**src/rtl/chaos_serializer.sv**
```systemverilog
// rtl/chaos_serializer.sv - double-buffered chaos word serializer, LSB-first chip stream with end-of-word marker
module chaos_serializer #(
  parameter int WIDTH = 256,
  parameter int CNT_W = 16
) (
  input  logic             clk,
  input  logic             rst_n,
  input  logic             clr,
  input  logic             s_valid,
  output logic             s_ready,
  input  logic [WIDTH-1:0] s_data,
  output logic             m_valid,
  input  logic             m_ready,
  output logic             m_bit,
  output logic             m_last,
  output logic [CNT_W-1:0] words_out
);

  localparam int IDX_W = (WIDTH > 1) ? $clog2(WIDTH) : 1;
  localparam logic [IDX_W-1:0] LAST_IDX = IDX_W'(WIDTH - 1);

  logic [WIDTH-1:0] hb_data;
  logic             hb_full;
  logic [WIDTH-1:0] sr_data;
  logic             sr_full;
  logic [IDX_W-1:0] idx;

  logic accept;
  logic chip_hs;
  logic last_hs;
  logic reload;
  logic hb_full_nx;

  // s_ready is registered from the next HB state, so it is never high while HB holds a word.
  always_comb begin
    accept     = s_valid && s_ready;
    chip_hs    = sr_full && m_ready;
    last_hs    = chip_hs && (idx == LAST_IDX);
    reload     = hb_full && (!sr_full || last_hs);
    hb_full_nx = hb_full;
    if (clr) begin
      hb_full_nx = 1'b0;
    end else if (accept) begin
      hb_full_nx = 1'b1;
    end else if (reload) begin
      hb_full_nx = 1'b0;
    end
  end

  always_ff @(posedge clk or negedge rst_n) begin
    if (!rst_n) begin
      hb_data <= '0;
      hb_full <= 1'b0;
      s_ready <= 1'b0;
    end else begin
      hb_full <= hb_full_nx;
      s_ready <= !hb_full_nx;
      if (!clr && accept) begin
        hb_data <= s_data;
      end
    end
  end

  // Reload on a last-chip handshake keeps words back-to-back with no idle chip.
  always_ff @(posedge clk or negedge rst_n) begin
    if (!rst_n) begin
      sr_data   <= '0;
      sr_full   <= 1'b0;
      idx       <= '0;
      words_out <= '0;
    end else if (clr) begin
      sr_data   <= '0;
      sr_full   <= 1'b0;
      idx       <= '0;
      words_out <= '0;
    end else begin
      if (last_hs) begin
        words_out <= words_out + CNT_W'(1);
      end
      if (reload) begin
        sr_data <= hb_data;
        sr_full <= 1'b1;
        idx     <= '0;
      end else if (chip_hs) begin
        sr_data <= sr_data >> 1;
        if (last_hs) begin
          sr_full <= 1'b0;
          idx     <= '0;
        end else begin
          idx <= idx + IDX_W'(1);
        end
      end
    end
  end

  assign m_bit   = sr_data[0];
  assign m_valid = sr_full;
  assign m_last  = sr_full && (idx == LAST_IDX);

endmodule

```
**config.mk**
```make
export PLATFORM = asap7
export DESIGN_NAME = chaos_serializer
export DESIGN_NICKNAME = d
export VERILOG_FILES = /design/src/rtl/chaos_serializer.sv
export SDC_FILE = /design/constraint.sdc
export NUM_CORES = 1
export LEC_CHECK = 0
export BUFFER_PORTS_ARGS = -buffer_cell BUFx2_ASAP7_75t_R
export CORE_MARGIN = 2
export CORE_UTILIZATION = 52
export CORNER = BC
export DETAILED_ROUTE_END_ITERATION = 10
export PLACE_DENSITY = 0.82
export SYNTH_ARGS = -nofsm -noshare
export SYNTH_HDL_FRONTEND = slang
export SYNTH_SLANG_ARGS = --single-unit
```
**constraint.sdc**
```tcl
# times in ps, capacitances in fF
create_clock -name clk -period 200 [get_ports clk]
set_clock_uncertainty 15 [all_clocks]
set_input_delay 20 -clock clk [delete_from_list [all_inputs] [get_ports clk]]
set_output_delay 20 -clock clk [all_outputs]
set_load 0.5 [all_outputs]
```
==> results.cfg, run 1 <==
[worst_setup_path]
startpoint_type = register
path_max_fanout = 8
required_ps = 244
reg2reg_to = sr_data[153]$_DFFE_PN0P_
crit_path_start = idx[1]$_DFFE_PN0P_
reg2reg_depth = 9
critical_path_arrival_ps = 307
cp-end-kind = register
ff2ff_setup_slack_ps = -63
path_class = register to register
r2r-start = idx[1]$_DFFE_PN0P_

[global_routing]
overflow = 0
grt_max_degree = 77
grt_pass1_vias = 30990
grt_usage_pct = 12.81
grt_pass1_wl_mm = 17.05

[placement]
hpwl_mm = 6.351
pre_cts_ws_ps = -24.85
gp_congestion = 0.5658
portBuffers = 280

[route]
finalWirelength_mm = 16.15
num_vias = 42410
wl_per_cell_um = 3.100
drt_iter0_drc = 1701
detail-route-antenna-nets = 0
drc = 0
viasPerCell = 8.143
detail_route.first_pass.iterations = 5

[synth]
synth.avg_cell_area_um2 = 0.1595
synth_top_area_share_pct = 51.04
yosysUniqueCellTypes = 32
yosysTopAreaCell = DFFASRHQNx1
synth_flop_cell = DFFASRHQNx1
ys_seq_area_share_pct = 51.04
async_flop_share_pct = 100.0
synth_warnings = 1
ys_ff_latch = 539
synth.top_cells.by_count = DFFASRHQNx1 (539), NOR2x1 (263), OAI21x1 (263)
postSynthCellCount = 2510
syn_area_um2 = 400.4
synth_area_leaders = DFFASRHQNx1 (51%), AO221x1 (9.3%), OAI21x1 (7.7%), OR4x1 (6.6%), NOR2x1 (5.7%)
yosysMostFrequentCell = DFFASRHQNx1

[min_path]
min_from = s_data[224]
min_path_cells = 8
holdPathEnd = hb_data[224]$_DFFE_PN0P_
min_path_type = input pin to register

[floorplanning]
io_pins = 281
die_w_um = 31.75
core_area_um2 = 761.4
die_area_um2 = 1008
rows = 102
start_util_pct = 52.58
die_y_um = 31.75

[final_layout]
antennaDiodeCount = 0
drive_above_1_share_pct = 51.35
post-route-util_pct = 80.08
area_delta_synth_final_pct = 52.31
nets = 5191
fillerInstances = 2143

[clock_tree]
root_buffer = BUFx8
cts_tree = built
cts_sinks = 539
cts_max_level = 1
clk_latency_ps = 83
cts_buffers = 29
clockBufferDepth = 3
clk_pin_slew_ps = 30

[sta]
drv_slew = 0
fmaxAchievable_mhz = 3809
worst_slew_pin_slew_ps = 163.7
period_minus_slack_ps = 262.5
slew_headroom_pct = 48.83
finalWorstSetupSlack_ps = -62.51
finalHoldViolCount = 0
fin_crit_sh_pct = 131.3
setup_viol = 470
holdWs_ps = 0.4255
fin_setup_tns_ps = -15366
rsz0062_at_grt = true

[power_and_ir_drop]
p_per_area_nw_per_um2 = 17200
ir_drop_mv = 12.26
p_leak_nw = 317.5

[job]
maxCapViolCount = 0

[outcome]
status = finished, violations left
violations = setup timing
metrics by stage:
stage	instances	area, um2	total power [mW]
final	5208	609.8	10.49
after global routing	5208	609.8	10.60
after CTS	4275	526.8	9.558
after detailed placement	3476	452.5	6.053
after global placement	3476	452.5	6.018
after floorplan	3048	425.0	5.591
cell families (layout without fill, tap and decap cells):
family	count (synthesis)	count (layout)	share of synthesized area, %
AOI/OAI and AO/OA	804	804	23.49
xor gates and xnor gates	1	1	0.04006
buffers and inverters	325	2228	5.903
DFF	539	539	51.04
other	1	539	0.01093
and+or+nand+nor	840	841	19.52
cell type report:
class                   instances  area (um2)  share of cell area [%]
tie cells                     539       23.58                   3.866
clock buffers                  40       10.83                   1.777
inverters                      33       1.648                  0.2702
multi-input cells            1646       175.4                   28.77
clock inverters                13       2.449                  0.4017
flip-flops and latches        539       204.3                   33.51
repair buffers               2142       184.0                   30.18
well taps                     256       7.465                   1.224
repair_timing:
item	CTS	global route
hold buffers	713	858
gates cloned	15	50
resized for setup	93	250
setup buffers	18	47
hold endpoints to repair	962	215
endpoints found under the setup margin	294	396
pin swaps	14	122
layer usage:
metal / track usage [%] / wire length, um / vias to the layer above
M2: 27.42 / 3547 / 21500
M1: - / - / 13440
M6: 0 / 19 / 14
M5: 3.422 / 1528 / 25
M7: 0.02211 / 32 / -
M4: 2.995 / 2534 / 1234
M3: 28.46 / 8484 / 6203
flip-flops by register name, summed over array words and instances (netlist names):
name and cells:
hb_data 256, hb_full 1, idx 8, m_valid 1, s_ready 1, sr_data 256
words_out 16
worst max-delay path, stage by stage, from the launching register on:
cell and delay [ps]:
DFFASRHQNx1 44, OR4x2 35, BUFx3 15, BUFx6f 12, OA31x2 21, BUFx6f 18, BUFx12f 17, BUFx12f 19
OR4x1 27, OAI21x1 7
worst max-delay path by stage:
stage / to / slack, ps / cells past startpoint
finish: sr_data[153]$_DFFE_PN0P_ / -63 / 9
global route: sr_data[154]$_DFFE_PN0P_ / -65 / 9
CTS: m_last / -58 / 6
detailed placement: sr_data[22]$_DFFE_PN0P_ / -25 / 6
global placement: sr_data[148]$_DFFE_PN0P_ / -23 / 6
floorplan: words_out[4]$_DFFE_PN0P_ / -31 / 5
cell usage in the layout, fill, tap and decap left out, types with 5 or more instances in the layout:
cell,instances
BUFx8,7
BUFx12,6
OR5x1,5
INVx2,12
OAI21x1,263
INVx1,20
NOR2x1,224
TIEHIx1,539
BUFx2,1822
BUFx4f,7
OR2x2,8
AO21x1,261
BUFx12f,83
DFFASRHQNx1,539
NOR2x2,39
BUFx4,7
OR4x1,260
BUFx16f,29
NAND2x1,6
BUFx6f,96
AO221x1,256
BUFx24,5
AND2x2,260
OR3x1,10
BUFx3,119
AND3x1,5
OA21x2,9
where the power goes:
part	leakage, nW	switching [mW]	total (mW)	internal (mW)
Clock	12.0	1.61	3.21	1.60
Sequential	58.7	0.466	4.06	3.60
Combinational	247	1.50	3.22	1.71
Power figures use the tool's default switching activity.
==> inputs of run 2 (changes only) <==
--- a/config.mk
+++ b/config.mk
@@ -10,7 +10,7 @@
 export CORE_UTILIZATION = 52
 export CORNER = BC
 export DETAILED_ROUTE_END_ITERATION = 10
-export PLACE_DENSITY = 0.82
+export PLACE_DENSITY = 0.75
 export SYNTH_ARGS = -nofsm -noshare
 export SYNTH_HDL_FRONTEND = slang
 export SYNTH_SLANG_ARGS = --single-unit
==> run 2 against run 1 <==
The run still ends with setup timing unresolved. Global-route usage is 0.53 points lower. Critical path depth stayed put. Combinational power is 4% lower. Clock power is 3% lower. Wire length is 10% lower. Clock-buffer cell count is 4 higher. Final area is 1.3% lower. First-iteration DRC count is 14% lower. Maximum frequency is 4.2% higher. Die area stayed put. Sequential share of layout area is 0.45 points higher.
==> results.cfg, run 2 (synthesis results as in run 1) <==
[clock_tree]
clockBufferDepth = 3
clk_pin_slew_ps = 17
root_buffer = BUFx8
cts_buffers = 29
cts_tree = built
cts_max_level = 1
cts_sinks = 539
clk_latency_ps = 80

[worst_setup_path]
crit_path_top_delay_cell = DFFASRHQNx1
critical_path_arrival_ps = 308
path_max_fanout = 12
cp_common_cell = BUFx6f
required_ps = 257
slowest_delay_ps = 44
startpoint_type = register
cp-end-kind = register
critical_path.cell_chain = OR4x2 -> BUFx6f -> OA31x2 -> BUFx6f -> NOR2x2 -> BUFx6f -> BUFx12f -> BUFx6f -> OAI21x1
path_class = register to register

[sta]
holdWs_ps = 0.6694
finalHoldViolCount = 0
period_minus_slack_ps = 251.8
worst_slew_pin_slew_ps = 247.3
fmaxAchievable_mhz = 3971
drv_slew = 0
rsz0062_at_grt = true
finalWorstSetupSlack_ps = -51.82
setup_viol = 448
slew_headroom_pct = 22.71
fin_crit_sh_pct = 125.9

[outcome]
violations = setup timing
status = finished, violations left

[power_and_ir_drop]
ir_drop_mv = 10.24
p_leak_nw = 309.0
total_power_mw = 10.22
p_per_area_nw_per_um2 = 16990

[global_routing]
overflow = 0
grt_max_degree = 73
grt_pass1_vias = 30710
grt_pass1_wl_mm = 16.49
grt_usage_pct = 12.28

[route]
m3_length_mm = 7.805
drt_iter0_drc = 1462
finalWirelength_mm = 14.50
num_vias = 40570
wl_m2_mm = 3.476
detail_route.first_pass.iterations = 7
m4_length_mm = 2.116
viasPerCell = 7.800
drc = 0
wl_per_cell_um = 2.787
detail-route-antenna-nets = 0

[placement]
placed_area_um2 = 456.3
portBuffers = 280
hpwl_mm = 6.500
pre_cts_ws_ps = -23.50
gp_congestion = 0.5767

[final_layout]
fillerInstances = 2530
drive_above_1_share_pct = 50.61
nets = 5185
top_regs = hb_data (256), sr_data (256), words_out (16)
final_cell_mix = BUFx2 (1,817), DFFASRHQNx1 (539), TIEHIx1 (539)
area_delta_synth_final_pct = 50.29
layout_commonest_cell = BUFx2
post-route-util_pct = 79.02
design_area_um2 = 601.7
antennaDiodeCount = 0

[floorplanning]
die_area_um2 = 1008
die_w_um = 31.75
io_pins = 281
core_area_um2 = 761.4
die_y_um = 31.75
start_util_pct = 52.58
rows = 102

[min_path]
min_path_type = input pin to register

[job]
maxCapViolCount = 0
-- run 2: cell types whose count changed in the layout (fill, tap and decap cells not counted), sizes merged --
cell	previous run	this run
BUF	2182	2180
CKINVDC	5	1
-- run 2: cell type report --
class	count	area (um2)	area share, %
multi-input cells	1646	173.3	28.81
flip-flops and latches	539	204.3	33.96
clock inverters	9	1.123	0.1866
clock buffers	44	11.11	1.846
inverters	33	1.648	0.2738
well taps	256	7.465	1.241
repair buffers	2136	179.1	29.77
tie cells	539	23.58	3.918
-- run 2: final timing paths --
path	start	endpoint	slack [ps]	depth (start not counted)
min	s_data[66]	hb_data[66]$_DFFE_PN0P_	0.7	7
max in group asynchronous	rst_n	sr_data[183]$_DFFE_PN0P_	30	6
min in group asynchronous	rst_n	sr_data[218]$_DFFE_PN0P_	5	6
max reg2reg	idx[3]$_DFFE_PN0P_	sr_data[89]$_DFFE_PN0P_	-52	9
min reg2reg	hb_data[224]$_DFFE_PN0P_	sr_data[224]$_DFFE_PN0P_	30	2
max	idx[3]$_DFFE_PN0P_	sr_data[89]$_DFFE_PN0P_	-52	9
-- run 2: repair_timing --
action	4_1_cts	5_1_grt
hold endpoints to repair	946	208
pin swaps	4	108
resized for setup	81	156
endpoints found under the setup margin	315	409
setup buffers	18	42
gates cloned	12	28
hold buffers	720	828
-- run 2: layer usage --
metal  global-route usage, %  share of wire, %
M3                     27.75                54
M2                     26.81                24
M6                         0             0.028
M4                     2.393                15
M7                         0             0.097
M5                     2.552               7.5
-- run 2: worst max-delay path: cells and delay by family, from the launching register on --
kind                   cells  cell delay [ps]
AO/OA/AOI/OAI              2               31
buffers and inverters      5               86
flip-flops                 1               44
AND/OR/NAND/NOR            2               56
-- run 2: metrics by stage --
stage	TNS [ps]	std cells
after floorplan	-6659	3048
after global placement	-4946	3509
after detailed placement	-5322	3509
after CTS	-11280	4312
after global routing	-13822	5202
final	-12063	5202
-- run 2: report_power, final --
part	switching, mW	total, mW	internal (mW)
clock network	1.53	3.12	1.59
registers	0.433	4.03	3.60
logic	1.42	3.08	1.65
total	3.38	10.2	6.84
==> inputs of run 3 (changes only) <==
==> config.mk (replaced) <==
export PLATFORM = asap7
export DESIGN_NAME = chaos_serializer
export DESIGN_NICKNAME = d
export VERILOG_FILES = /design/src/rtl/chaos_serializer.sv
export SDC_FILE = /design/constraint.sdc
export NUM_CORES = 1
export LEC_CHECK = 0
export CELL_PAD_IN_SITES_DETAIL_PLACEMENT = 0
export CELL_PAD_IN_SITES_GLOBAL_PLACEMENT = 2
export CORE_MARGIN = 2
export CORE_UTILIZATION = 40
export CORNER = BC
export DETAILED_ROUTE_END_ITERATION = 10
export DONT_BUFFER_PORTS = 1
export PLACE_DENSITY = 0.77
export SYNTH_ARGS = -nofsm -noshare
export SYNTH_HDL_FRONTEND = slang
export SYNTH_SLANG_ARGS = --single-unit
==> run 3 against run 2 <==
The flow finishes with violations (hold timing, setup timing). Clock power is essentially flat. Final area shrank 1.3%. Final cell count shrank 4.7%. Combinational power shrank 2%. Maximum frequency grew 2.4%. Via count shrank 11%. Hold slack lost 43 ps. First-iteration DRC count shrank 18%. Die area grew 26%. Critical path type unchanged. Largest cell class unchanged.
==> results.cfg, run 3 (synthesis results as in run 1) <==
[final_layout]
area_delta_synth_final_pct = 48.41
drive_above_1_share_pct = 47.33
antennaDiodeCount = 0
top_regs = hb_data (256), sr_data (256), words_out (16)
layout_commonest_cell = BUFx2
design_area_um2 = 594.2
final_cell_mix = BUFx2 (1,519), DFFASRHQNx1 (539), TIEHIx1 (539)
nets = 4907

[worst_setup_path]
crit_path_top_delay_cell = DFFASRHQNx1
critical_path.cell_chain = OR4x2 -> OA31x2 -> BUFx6f -> BUFx6f -> BUFx12f -> BUFx12f -> OR4x1 -> OAI21x1
critical_path_arrival_ps = 293
ff2ff_setup_slack_ps = -46
crit_family = simple AND/OR/NAND/NOR gates
startpoint_type = register
path_max_fanout = 5
path_class = register to register
worst-path-buf-inv = 4
required_ps = 247
slowest_delay_ps = 44
cp-end-kind = register

[sta]
fin_setup_tns_ps = -9954
setup_viol = 283
fmaxAchievable_mhz = 4066
holdWs_ps = -42.23
worst_slew_pin_slew_ps = 257.4
drv_slew = 0
finalWorstSetupSlack_ps = -45.95
fin_crit_sh_pct = 123.0
finalHoldViolCount = 94
period_minus_slack_ps = 246.0
rsz0062_at_grt = true
slew_headroom_pct = 19.56

[placement]
portBuffers = 0
pre_cts_ws_ps = -78.19
gp_congestion = 0.5546
hpwl_mm = 6.185
placed_area_um2 = 434.1

[global_routing]
grt_usage_pct = 9.785
grt_max_degree = 204
overflow = 0
grt_pass1_vias = 28820
grt_pass1_wl_mm = 16.38

[route]
finalWirelength_mm = 12.31
m3_length_mm = 6.403
detail_route.first_pass.iterations = 4
m4_length_mm = 1.270
drt_iter0_drc = 1202
wl_m2_mm = 4.235
wl_per_cell_um = 2.483
detail-route-antenna-nets = 0
viasPerCell = 7.295
drc = 0
num_vias = 36170

[job]
maxCapViolCount = 0

[power_and_ir_drop]
ir_drop_mv = 11.28
p_leak_nw = 317.0
p_per_area_nw_per_um2 = 17080

[floorplanning]
die_w_um = 35.64
die_area_um2 = 1270
start_util_pct = 40.53
rows = 116
core_area_um2 = 987.7
io_pins = 281
die_y_um = 35.64

[clock_tree]
clockBufferDepth = 3
cts_sinks = 539
clk_pin_slew_ps = 18
clk_latency_ps = 82
root_buffer = BUFx8
cts_tree = built
cts_max_level = 1
cts_buffers = 30

[outcome]
status = finished, violations left
violations = hold timing, setup timing

[min_path]
min_path_type = input pin to register
==> run 3: cell count changes in the layout (fill, tap and decap cells not counted), sizes merged <==
| cell | delta |
|---|---|
| AND3 | -1 |
| BUF | -277 |
| INV | -1 |
==> run 3: final timing paths <==
check,from,endpoint,cells after the start
setup / recovery,idx[3]$_DFFE_PN0P_,sr_data[139]$_DFFE_PN0P_,8
hold / removal,s_data[51],hb_data[51]$_DFFE_PN0P_,4
setup reg to reg,idx[3]$_DFFE_PN0P_,sr_data[139]$_DFFE_PN0P_,8
hold reg to reg,hb_data[116]$_DFFE_PN0P_,sr_data[116]$_DFFE_PN0P_,2
max in group asynchronous,rst_n,hb_data[252]$_DFFE_PN0P_,5
min in group asynchronous,rst_n,hb_data[228]$_DFFE_PN0P_,4
==> run 3: worst min-delay path: stages <==
cell and delay, ps:
BUFx2 10, BUFx2 12, BUFx2 12, AO21x1 14
==> run 3: area by class of cell <==
cell class	instances	area [um2]
Clock buffer	45	11.39
Clock inverter	8	1.064
Fill cell	4257	393.6
Inverter	33	1.487
Multi-Input combinational cell	1645	173.1
Sequential cell	539	204.3
Tap cell	291	8.486
Tie cell	539	23.58
Timing Repair Buffer	1858	170.8
==> run 3: where the power goes <==
part | leakage [nW] | switching, mW | internal (mW) | total (mW)
sequential | 58.7 | 0.385 | 3.60 | 3.99
clock | 11.9 | 1.51 | 1.64 | 3.15
combinational | 246 | 1.32 | 1.69 | 3.01
total | 317 | 3.22 | 6.93 | 10.1
==> run 3: layer usage <==
layer	up-vias	GRT usage (%)	share of wire, %
M7	-	0	0
M6	0	0	0
M5	2	1.753	3.2
M4	308	2.030	10
M3	2768	20.36	52
M2	20230	23.49	34
M1	12870	-	-
==> run 3: stage by stage <==
stage          utilization, %  cells  total power [mW]
2_1_floorplan               -   3048             5.591
3_3_place_gp            43.95   3241             5.876
3_5_place_dp            43.95   3241             5.893
4_1_cts                 53.31   4105             9.705
5_1_grt                 60.15   4958             10.42
6_report                60.15   4958             10.15
==> run 3: timing repair <==
action / in CTS / in global routing
cloned: 85 / 16
hold buffers: 685 / 829
hold endpoints to repair: 1013 / 283
setup buffers: 41 / 24
endpoints found under the setup margin: 281 / 401
pin swaps: 202 / 74
